File: config.mk
export PLATFORM = ihp-sg13g2
export DESIGN_NAME = clk_div_gen_flat
export DESIGN_NICKNAME = d
export VERILOG_FILES = /design/src/rtl/clk_div_gen_if.sv /design/src/rtl/clk_div_gen.sv /design/src/flat_wrapper.sv
export SDC_FILE = /design/constraint.sdc
export NUM_CORES = 1
export LEC_CHECK = 0
export ABC_AREA = 1
export BUFFER_PORTS_ARGS = -buffer_cell sg13g2_buf_2
export CORE_MARGIN = 35
export CORE_UTILIZATION = 55
export CTS_CLUSTER_DIAMETER = 30
export DETAILED_ROUTE_END_ITERATION = 12
export MAX_ROUTING_LAYER = Metal4
export PLACE_DENSITY = 0.78
export SKIP_CTS_REPAIR_TIMING = 1
export SYNTH_ARGS = -nofsm -noshare
export SYNTH_HDL_FRONTEND = slang
export SYNTH_SLANG_ARGS = --single-unit
File: constraint.sdc
create_clock -name clk -period 9.8 [get_ports clk]
set_input_delay 0 -clock clk [delete_from_list [all_inputs] [get_ports clk]]
set_output_delay 0 -clock clk [all_outputs]
set_load 0.03 [all_outputs]
File: src/rtl/clk_div_gen_if.sv
// Control/status bundle for clk_div_gen: enable, shadow-load port and per-channel q/tick/pend.
// The sync input only exists when CLKDIV_SYNC_EN is defined.
interface clk_div_gen_if #(
  parameter int N  = 26,
  parameter int CH = 4,
  parameter int CW = 2
);
  logic          en;
  logic          load;
  logic [CW-1:0] load_ch;
  logic [N-1:0]  load_div;
  logic [N-1:0]  load_hi;
`ifdef CLKDIV_SYNC_EN
  logic          sync;
`endif
  logic [CH-1:0] q;
  logic [CH-1:0] tick;
  logic [CH-1:0] pend;

`ifdef CLKDIV_SYNC_EN
  modport master (output en, load, load_ch, load_div, load_hi, sync, input q, tick, pend);
  modport slave  (input en, load, load_ch, load_div, load_hi, sync, output q, tick, pend);
`else
  modport master (output en, load, load_ch, load_div, load_hi, input q, tick, pend);
  modport slave  (input en, load, load_ch, load_div, load_hi, output q, tick, pend);
`endif
endinterface

File: src/rtl/clk_div_gen.sv
// Multi-channel divider: per-channel wrap counter, duty square wave q, wrap tick, shadow reload.
// Load always accepted; q is combinational from registers, tick/pend registered. CLKDIV_SYNC_EN adds sync realign.
module clk_div_gen #(
  parameter int          N           = 26,
  parameter int          CH          = 4,
  parameter int          CW          = 2,
  parameter int unsigned DIV_DEFAULT = 49999999,
  parameter int unsigned HI_DEFAULT  = 25000000
) (
  input  logic         clk,
  input  logic         reset,
  clk_div_gen_if.slave bus
);

  logic [N-1:0]  cnt_q  [CH];
  logic [N-1:0]  cnt_d  [CH];
  logic [N-1:0]  div_q  [CH];
  logic [N-1:0]  div_d  [CH];
  logic [N-1:0]  hi_q   [CH];
  logic [N-1:0]  hi_d   [CH];
  logic [N-1:0]  sdiv_q [CH];
  logic [N-1:0]  sdiv_d [CH];
  logic [N-1:0]  shi_q  [CH];
  logic [N-1:0]  shi_d  [CH];
  logic [CH-1:0] pend_q, pend_d;
  logic [CH-1:0] tick_q, tick_d;
  logic [CH-1:0] sq_w;
  logic          sync_w;

`ifdef CLKDIV_SYNC_EN
  assign sync_w = bus.sync;
`else
  assign sync_w = 1'b0;
`endif

  always_comb begin
    for (int i = 0; i < CH; i++) begin
      cnt_d[i]  = cnt_q[i];
      div_d[i]  = div_q[i];
      hi_d[i]   = hi_q[i];
      sdiv_d[i] = sdiv_q[i];
      shi_d[i]  = shi_q[i];
      pend_d[i] = pend_q[i];
      tick_d[i] = 1'b0;

      if (sync_w) begin
        cnt_d[i] = '0;
        if (pend_q[i]) begin
          div_d[i]  = sdiv_q[i];
          hi_d[i]   = shi_q[i];
          pend_d[i] = 1'b0;
        end
      end else if (bus.en) begin
        if (cnt_q[i] == div_q[i]) begin
          cnt_d[i]  = '0;
          tick_d[i] = 1'b1;
          // Shadow is only promoted at a period boundary so q never glitches mid-period.
          if (pend_q[i]) begin
            div_d[i]  = sdiv_q[i];
            hi_d[i]   = shi_q[i];
            pend_d[i] = 1'b0;
          end
        end else begin
          cnt_d[i] = cnt_q[i] + N'(1);
        end
      end

      // Placed after the apply so a load coinciding with a wrap stays pending.
      if (bus.load && (bus.load_ch == CW'(i))) begin
        sdiv_d[i] = bus.load_div;
        shi_d[i]  = bus.load_hi;
        pend_d[i] = 1'b1;
      end
    end
  end

  always_ff @(posedge clk or posedge reset) begin
    if (reset) begin
      for (int i = 0; i < CH; i++) begin
        cnt_q[i]  <= '0;
        div_q[i]  <= N'(DIV_DEFAULT);
        hi_q[i]   <= N'(HI_DEFAULT);
        sdiv_q[i] <= N'(DIV_DEFAULT);
        shi_q[i]  <= N'(HI_DEFAULT);
      end
      pend_q <= '0;
      tick_q <= '0;
    end else begin
      for (int i = 0; i < CH; i++) begin
        cnt_q[i]  <= cnt_d[i];
        div_q[i]  <= div_d[i];
        hi_q[i]   <= hi_d[i];
        sdiv_q[i] <= sdiv_d[i];
        shi_q[i]  <= shi_d[i];
      end
      pend_q <= pend_d;
      tick_q <= tick_d;
    end
  end

  always_comb begin
    sq_w = '0;
    for (int i = 0; i < CH; i++) begin
      sq_w[i] = (cnt_q[i] >= hi_q[i]);
    end
  end

  assign bus.q    = sq_w;
  assign bus.tick = tick_q;
  assign bus.pend = pend_q;

endmodule

File: src/flat_wrapper.sv
// flat-port wrapper written by rule: the top's interface ports become plain ports
module clk_div_gen_flat 
#(
  parameter int          N           = 26,
  parameter int          CH          = 4,
  parameter int          CW          = 2,
  parameter int unsigned DIV_DEFAULT = 49999999,
  parameter int unsigned HI_DEFAULT  = 25000000
)
  (clk, reset, bus_en, bus_load, bus_load_ch, bus_load_div, bus_load_hi, bus_q, bus_tick, bus_pend);
  clk_div_gen_if #(.N(N), .CH(CH), .CW(CW)) bus_i ();
  input  logic clk;
  input  logic reset;
  input wire logic [$bits(bus_i.en)-1:0] bus_en;
  input wire logic [$bits(bus_i.load)-1:0] bus_load;
  input wire logic [$bits(bus_i.load_ch)-1:0] bus_load_ch;
  input wire logic [$bits(bus_i.load_div)-1:0] bus_load_div;
  input wire logic [$bits(bus_i.load_hi)-1:0] bus_load_hi;
  output wire logic [$bits(bus_i.q)-1:0] bus_q;
  output wire logic [$bits(bus_i.tick)-1:0] bus_tick;
  output wire logic [$bits(bus_i.pend)-1:0] bus_pend;
  assign bus_i.en = bus_en;
  assign bus_i.load = bus_load;
  assign bus_i.load_ch = bus_load_ch;
  assign bus_i.load_div = bus_load_div;
  assign bus_i.load_hi = bus_load_hi;
  assign bus_q = bus_i.q;
  assign bus_tick = bus_i.tick;
  assign bus_pend = bus_i.pend;
  clk_div_gen #(.N(N), .CH(CH), .CW(CW), .DIV_DEFAULT(DIV_DEFAULT), .HI_DEFAULT(HI_DEFAULT)) u_core (.clk(clk), .reset(reset), .bus(bus_i));
endmodule
==> impl_metrics.yaml, run 1 <==
outcome:
  status: "finished with violations"
  failed_checks: "max-fanout violations"
timing:
  worst_pin_slew_ns: 0.4853
  fin_crit_ns: 2.561
  hold_viol_final: 0
  maxSlewHeadroom_pct: 80.65
  setup_tns_ns: 0
  period_share_pct: 26.13
  grt_setup_unrepaired: "no"
  timing.fmax_mhz: 390.5
  slew_violations: 0
  fin_worst_skew_ns: 0.009464
  setup_viol: 0
  drv_fanout: 1
cells_and_area:
  fin_util_pct: 68.05
  nets: 3003
  areaGrowthSynthToFinish_pct: 21.77
  finalNonFillerCells: 3029
  diodes: 0
  fin_area_sq_um: 55380
  drive_gt1_share_pct: 11.52
global_route:
  antenna_found_initial: 0
  grt_remaining_overflow: 0
  grt_util_all_layers_pct: 13.99
  grt_max_degree: 17
  grt_pass1_wl_microns: 151500
  grt_pass1_vias: 20008
routing:
  drc: 0
  antenna_left: 0
  wirelength_microns: 103000
  first_iter_violations: 1672
  drt-wirelength-per-cell_microns: 33.99
  vias: 20798
  drt-vias-per-instance: 6.866
  firstDrtPassIters: 5
power_and_ir_drop:
  static-leakage-power_nw: 2176
  totalPowerFinal_w: 0.007370
  power.density_nw_per_um2: 133.1
  switching_share_pct: 17.92
  clkPwrFrac_pct: 51.5
  p_seq_share_pct: 43.9
  intPower_w: 0.006047
  p_comb_share_pct: 4.6
  p_switching_w: 0.001321
  ir_drop_mv: 1.809
setup_path:
  rrSetupSlack_ns: 7.24
  crit-reg2reg-launch: "u_core.cnt_q[94]"
  max_stage_delay_ns: 0.22
  crit_required_ns: 10.05
  startpoint: "u_core.cnt_q[94]"
  reg2reg_depth: 15
  cpMostUsedCell: "buf_1"
  crit_arrival_ns: 2.81
  path_class: "flip-flop to flip-flop"
  rr_endpoint: "u_core.hi_q[79]"
  critical_path.endpoint_type: "flip-flop"
  crit_chain: "inv_1 -> nor2_1 -> nor3_1 -> nand4_1 -> nor4_1 -> nand3_1 -> nor2_1 -> nand2_1 -> buf_1 -> buf_1 -> buf_1 -> buf_1 -> buf_1 -> nor2_1 -> a21oi_1"
  crit_fanout: 8
  cp_slowest_cell: "buf_1"
  cp-endpoint: "u_core.hi_q[79]"
  start_kind: "flip-flop"
synthesis:
  synth-seq-cells: 528
  synth_warnings: 1
  postSynthAreaPerCell_sq_um: 17.17
  synth_compound_area_share_pct: 9.355
  synth_top_area_share_pct: 56.88
  synth-xor-area-share_pct: 2.522
  netlist_area_sq_um: 45480
  synth.distinct_cells: 36
  syn_nets: 2706
  synthMuxAreaShare_pct: 5.945
  synth_simple_gate_area_share_pct: 17.61
  netlist_top_cells_area: "dfrbpq_1 57%, nand2_1 6.4%, mux2_1 5.9%"
  yosys.area.top_type: "dfrbpq_1"
  seq_area_frac_synth_pct: 56.88
  synth_comb_area_leader: "simple AND/OR/NAND/NOR gates"
  syn_inst: 2648
placed_design:
  place.gp.congestion: 0.6483
  dpl.hpwl_microns: 69270
  dpl_cell_area_sq_um: 45740
  place_inst: 2733
  portBuffers: 69
cts:
  cts-root-buf: "buf_16"
  cts_made_buffers: 167
  cts.sinks: 528
  cts_tree: "done"
  clockBufferDepth: 4
  clkTransAtPathRegs_ns: 0.02
  clk_latency_ns: 0.38
  h-tree-depth: 5
die:
  start_util_pct: 55.89
  io_pins: 70
  die_x_microns: 357.6
  dieHeight_microns: 357.6
  num_rows: 75
  tapCellCount: 0
  coreArea_sq_um: 81380
  die_area_sq_um: 127800
hold_path:
  hold_path.class: "input pin to flip-flop"
  hold_depth: 3
flow_run:
  maxCapViolations: 0
[how the worst min path moves through the flow]
stage / startpoint / endpoint / slack (ns)
4_1_cts: bus_load_hi[24] / u_core.shi_q[102] / -0.19
3_5_place_dp: bus_load_hi[24] / u_core.shi_q[102] / 0.25
2_1_floorplan: bus_load_div[0] / u_core.sdiv_q[0] / 0.08
3_3_place_gp: bus_load_div[22] / u_core.sdiv_q[100] / 0.24
6_report: bus_load_hi[10] / u_core.shi_q[10] / 0.02
5_1_grt: bus_load_div[8] / u_core.sdiv_q[34] / 0.0003
[synth_stat cells, drive strengths merged]
library cell	number
xor2	35
inv	289
buf	192
nor2	236
and3	9
dfrbpq	528
a21o	3
or2	2
nor3	124
nand2b	21
nand4	49
and2	15
a22oi	67
nand3	28
nand3b	2
xnor2	44
a221oi	16
o21ai	257
or4	1
a21oi	102
nor4	38
mux2	149
nand2	423
nor2b	18
[critical path, delay by kind of cell, from the launching register on]
family,cells,cell delay (ns)
DFF,1,0.20
buffers and inverters,6,1.14
and+or+nand+nor,8,1.04
AOI/OAI and AO/OA,1,0.06
[cells in the final DEF, fill, tap and decap left out, types with 14 or more instances in the layout]
cell type | Yosys | routed
dfrbpq_1 | 528 | 528
nand2_1 | 402 | 402
inv_1 | 278 | 310
o21ai_1 | 257 | 257
nor2_1 | 226 | 226
buf_1 | 111 | 208
buf_16 | 1 | 182
mux2_1 | 149 | 149
nor3_1 | 118 | 118
a21oi_1 | 102 | 102
buf_2 | 48 | 69
a22oi_1 | 67 | 67
nand4_1 | 49 | 49
xnor2_1 | 44 | 44
dlygate4sd3_1 | 0 | 43
xor2_1 | 35 | 35
nor4_1 | 32 | 32
nand3_1 | 28 | 28
inv_2 | 4 | 22
nand2_2 | 21 | 21
nand2b_1 | 21 | 21
inv_4 | 7 | 16
a221oi_1 | 16 | 16
and2_1 | 14 | 14
nor2b_1 | 14 | 14
[metrics by stage]
| stage | setup slack [ns] | hold WS, ns |
|---|---|---|
| 2_1_floorplan | 0.7277 | 0.08146 |
| 3_3_place_gp | 7.430 | 0.2440 |
| 3_5_place_dp | 7.362 | 0.2500 |
| 4_1_cts | 7.310 | -0.1890 |
| 5_1_grt | 7.061 | 0.0002921 |
| 6_report | 7.239 | 0.01846 |
[per-layer routing]
metal	up-vias	routed length (microns)	track usage [%]
Metal1	9855	-	-
Metal3	1123	45910	16.34
Metal5	-	0	-
Metal4	0	8221	0.9269
Metal2	9820	48830	24.11
[layout make-up]
cell class	count	area (sq um)
clock buffers	194	8539
flip-flops and latches	528	25870
fillers	3240	26000
multi-input cells	1639	16120
repair buffers	320	2838
clock inverters	59	402.8
inverters	289	1618
[state kept, by name (all words and copies together), names as in the netlist]
name,count
u_core.div_q,104
u_core.bus.tick,4
u_core.hi_q,104
u_core.sdiv_q,104
u_core.cnt_q,104
u_core.bus.pend,4
u_core.shi_q,104
[power by group through the flow]
| stage | Clock, W | Combinational (W) | Sequential, W |
|---|---|---|---|
| after floorplan | 0 | 0.000296 | 0.00326 |
| after global placement | 0 | 0.000297 | 0.00324 |
| after detailed placement | 0 | 0.000310 | 0.00325 |
| after CTS | 0.00379 | 0.000321 | 0.00323 |
| after global routing | 0.00389 | 0.000371 | 0.00325 |
| final | 0.00380 | 0.000338 | 0.00323 |
[cells by family after synthesis]
| logic type | count (synthesis) |
|---|---|
| flops | 528 |
| compound gates | 445 |
| xor+xnor | 79 |
| buf+inv | 481 |
| simple gates | 966 |
| mux | 149 |
(Power assumes the default switching activity.)
==> inputs of run 2 (changes only) <==
clock period = 2.1 ns   (was 9.8 ns; I/O delays follow)
==> run 2 against run 1 <==
The run still ends with max-fanout violations unresolved. Power rose to 4.2 times the previous value. Sequential share of layout area up 1.4 points. Maximum frequency up 31%. Worst hold slack improved by 0.016 ns. Register-to-register slack got worse by 7.1 ns. Clock power grew to 3.8 times the previous value. Routed wire length is 3.9% lower. Sequential cell count unchanged. Design area is 2.9% lower. Critical endpoint is now u_core.div_q[19].
==> impl_metrics.yaml, run 2 (synthesized netlist as in run 1, its figures left out) <==
outcome:
  status: "finished with violations"
  failed_checks: "max-fanout violations"
cts:
  clkTransAtPathRegs_ns: 0.02
  cts-root-buf: "buf_16"
  cts_made_buffers: 128
  cts.sinks: 528
  h-tree-depth: 4
  clockBufferDepth: 3
  cts_tree: "done"
  clk_latency_ns: 0.34
timing:
  drv_fanout: 1
  maxSlewHeadroom_pct: 81.65
  fin_crit_ns: 1.953
  grt_setup_unrepaired: "no"
  slew_violations: 0
  worst_pin_slew_ns: 0.4602
  hold_viol_final: 0
  fin_worst_skew_ns: 0.009098
  timing.fmax_mhz: 512.1
  period_share_pct: 92.98
  setup_tns_ns: 0
  setup_viol: 0
placed_design:
  portBuffers: 69
  place.gp.congestion: 0.6509
  dpl.hpwl_microns: 70590
  dpl_cell_area_sq_um: 46020
global_route:
  grt_remaining_overflow: 0
  grt_pass1_vias: 19687
  use_metal2_pct: 22.84
  metal4_usage_pct: 0.6114
  antenna_found_initial: 0
  grt_max_degree: 17
  grt_util_all_layers_pct: 13.46
  metal3_usage_pct: 16.25
  grt_pass1_wl_microns: 146000
  grt_busiest_layer: "Metal2"
cells_and_area:
  areaGrowthSynthToFinish_pct: 18.29
  nets: 2984
  final_cell_mix: "527 x dfrbpq_1, 402 x nand2_1, 298 x inv_1, 257 x o21ai_1, 226 x nor2_1"
  final_common_cell: "dfrbpq_1"
  fin_area_sq_um: 53800
  drive_gt1_share_pct: 11.51
  diodes: 0
setup_path:
  crit_arrival_ns: 2.16
  path_class: "flip-flop to flip-flop"
  crit_required_ns: 2.31
  start_kind: "flip-flop"
  critical_path.endpoint_type: "flip-flop"
  crit_fanout: 8
power_and_ir_drop:
  power.density_nw_per_um2: 577.8
  totalPowerFinal_w: 0.03108
  ir_drop_mv: 11.57
  static-leakage-power_nw: 2209
die:
  die_x_microns: 357.6
  io_pins: 70
  num_rows: 75
  coreArea_sq_um: 81380
  dieHeight_microns: 357.6
  start_util_pct: 55.89
  tapCellCount: 0
  die_area_sq_um: 127800
flow_run:
  maxCapViolations: 0
routing:
  vias: 20372
  firstDrtPassIters: 5
  drt-wirelength-per-cell_microns: 32.82
  first_iter_violations: 1444
  wirelength_microns: 98950
  antenna_left: 0
  drc: 0
  drt-vias-per-instance: 6.757
hold_path:
  hold_path.class: "input pin to flip-flop"
run 2: cell count changes in the layout (fill, tap and decap cells not counted):
| cell | delta |
|---|---|
| buf_1 | +10 |
| buf_16 | -44 |
| buf_2 | +16 |
| buf_4 | +2 |
| buf_8 | +11 |
| dfrbpq_1 | -1 |
| dfrbpq_2 | +1 |
| dlygate4sd3_1 | -9 |
| inv_1 | -12 |
| inv_2 | +6 |
| inv_4 | +5 |
| inv_8 | +1 |
run 2: layout make-up:
cell class              instances  area, sq um
multi-input cells            1639        16120
flip-flops and latches        528        25870
clock buffers                 160         6779
inverters                     289         1633
fillers                      3479        27580
clock inverters                59        439.1
repair buffers                340         2961
run 2: critical path, stage by stage (launching register included):
cell and delay (ns):
dfrbpq_1 0.23, inv_1 0.10, a221oi_1 0.19, nand4_1 0.14, nor4_1 0.17, and2_1 0.23, nand2_1 0.18, buf_2 0.20
buf_1 0.20, mux2_1 0.18
run 2: worst paths after layout:
kind	start	endpoint	slack, ns	depth (start not counted)
max	u_core.cnt_q[1]	u_core.div_q[19]	0.15	9
min	bus_load_div[7]	u_core.sdiv_q[59]	0.03	3
max reg2reg	u_core.cnt_q[1]	u_core.div_q[19]	0.15	9
min reg2reg	u_core.shi_q[102]	u_core.shi_q[102]	0.29	2
max in group asynchronous	reset	u_core.cnt_q[1]	0.95	6
min in group asynchronous	reset	u_core.shi_q[20]	0.41	4
run 2: stage by stage:
stage	instances	utilization [%]	setup WS (ns)	hold slack, ns
global placement	2762	56.55	0.3105	0.2479
global route	3015	66.11	0.01018	0.01167
CTS	2981	65.42	0.1559	-0.1413
detailed placement	2762	56.55	0.1919	0.2493
floorplan	2648	-	0.6354	0.08146
finish	3015	66.11	0.1474	0.03444
run 2: power by group:
group | internal, W | switching, W
clock network | 0.0104 | 0.00403
logic | 0.000576 | 0.000975
registers | 0.0145 | 0.000558
run 2: layer usage:
layer   vias to the layer above  routed length [microns]
Metal1                     9821                        -
Metal2                     9586                    46570
Metal3                      965                    45530
Metal4                        0                     6855
Metal5                        -                        0
==> inputs of run 3 (changes only) <==
SETUP_SLACK_MARGIN = 0.5   (was not set)
==> run 3 against run 2 <==
The run still ends with max-fanout violations unresolved. Sequential share of layout area is 3.1 points lower. Sequential cell count did not move. Maximum frequency grew 10%. Die area unchanged. Via count grew 9.3%.
==> impl_metrics.yaml, run 3 (synthesized netlist as in run 1, its figures left out) <==
routing:
  drt-wirelength-per-cell_microns: 35.44
  vias: 22269
  first_iter_violations: 1907
  firstDrtPassIters: 5
  drt-vias-per-instance: 6.981
  drc: 0
  antenna_left: 0
  wirelength_microns: 113100
hold_path:
  hold_path.class: "input pin to flip-flop"
placed_design:
  place_inst: 2762
  dpl.hpwl_microns: 70590
  place.gp.congestion: 0.6509
  portBuffers: 69
flow_run:
  maxCapViolations: 0
setup_path:
  crit_required_ns: 2.28
  start_kind: "flip-flop"
  crit_arrival_ns: 1.95
  path_class: "flip-flop to flip-flop"
  crit_fanout: 6
  critical_path.endpoint_type: "flip-flop"
timing:
  period_share_pct: 84.30
  hold_viol_final: 0
  fin_worst_skew_ns: 0.01043
  fin_crit_ns: 1.770
  slew_violations: 0
  setup_viol: 0
  setup_tns_ns: 0
  drv_fanout: 1
  maxSlewHeadroom_pct: 83.01
  worst_pin_slew_ns: 0.4261
  grt_setup_unrepaired: "yes"
  timing.fmax_mhz: 564.9
cts:
  h-tree-depth: 4
  cts_tree: "done"
  cts.sinks: 528
  cts-root-buf: "buf_16"
  clkTransAtPathRegs_ns: 0.03
  clockBufferDepth: 3
  cts_made_buffers: 128
  clk_latency_ns: 0.34
die:
  dieHeight_microns: 357.6
  io_pins: 70
  start_util_pct: 55.89
  num_rows: 75
  die_x_microns: 357.6
  tapCellCount: 0
  die_area_sq_um: 127800
  coreArea_sq_um: 81380
cells_and_area:
  nets: 3159
  finalNonFillerCells: 3190
  drive_gt1_share_pct: 21.07
  areaGrowthSynthToFinish_pct: 26.76
  diodes: 0
  final_cell_mix: "483 x dfrbpq_1, 331 x buf_1, 321 x nand2_1, 278 x inv_1, 257 x o21ai_1"
  final_common_cell: "dfrbpq_1"
global_route:
  grt_pass1_wl_microns: 146000
  grt_max_degree: 17
  grt_pass1_vias: 19687
  grt_remaining_overflow: 0
  antenna_found_initial: 0
  grt_util_all_layers_pct: 13.46
power_and_ir_drop:
  static-leakage-power_nw: 2093
  ir_drop_mv: 11.02
  power.density_nw_per_um2: 548.5
outcome:
  failed_checks: "max-fanout violations"
  status: "finished with violations"
-- run 3: cell count changes in the layout (fill, tap and decap cells not counted), sizes merged --
cell,before,now
buf,466,641
-- run 3: layout make-up --
type                    count  area [sq um]
clock buffers             160          6779
clock inverters            59         439.1
fillers                  2978         23730
inverters                 289          1680
multi-input cells        1639         17020
flip-flops and latches    528         25950
repair buffers            515          5782
-- run 3: power breakdown --
group | internal, W | switching, W
Sequential | 0.0146 | 0.000548
Combinational | 0.000744 | 0.00123
Clock | 0.0104 | 0.00411
Total | 0.0257 | 0.00588
-- run 3: path summary, 6_finish.rpt --
path | startpoint | end | slack (ns) | depth (start not counted)
worst max-delay path | u_core.div_q[69] | u_core.div_q[61] | 0.33 | 13
worst min-delay path | bus_load_div[10] | u_core.sdiv_q[88] | 0.03 | 3
worst max register to register | u_core.div_q[69] | u_core.div_q[61] | 0.33 | 13
worst min register to register | u_core.shi_q[35] | u_core.shi_q[35] | 0.29 | 2
max in group asynchronous | reset | u_core.cnt_q[85] | 0.91 | 6
min in group asynchronous | reset | u_core.shi_q[20] | 0.39 | 4
-- run 3: through the flow --
step	utilization [%]	hold WS, ns	power, W	cell area, sq um	worst slack (ns)
after CTS	65.42	-0.1413	0.03098	53240	0.1559
after global routing	70.84	-0.001412	0.03221	57650	0.2214
after floorplan	-	0.08146	0.01620	45490	0.6354
after global placement	56.55	0.2479	0.01650	46020	0.3105
final	70.84	0.02930	0.03162	57650	0.3298
after detailed placement	56.55	0.2493	0.01660	46020	0.1919
-- run 3: critical path, stage by stage (launching register included) --
cell	delay (ns)
dfrbpq_2	0.19
nand2_2	0.04
nor2b_2	0.10
nand3_1	0.10
nor4_2	0.16
nand4_1	0.20
nor3_2	0.15
nand2_2	0.10
nor2_2	0.09
nand2_2	0.07
buf_8	0.11
buf_16	0.08
buf_8	0.08
a21oi_1	0.13
-- run 3: routing by layer --
layer / wire length [microns] / GRT usage [%] / up-vias / share of wire, %
Metal5: 0 / - / - / 0
Metal1: - / - / 10177 / -
Metal2: 52880 / 22.84 / 10561 / 47
Metal4: 11290 / 0.6114 / 0 / 10
Metal3: 48880 / 16.25 / 1531 / 43
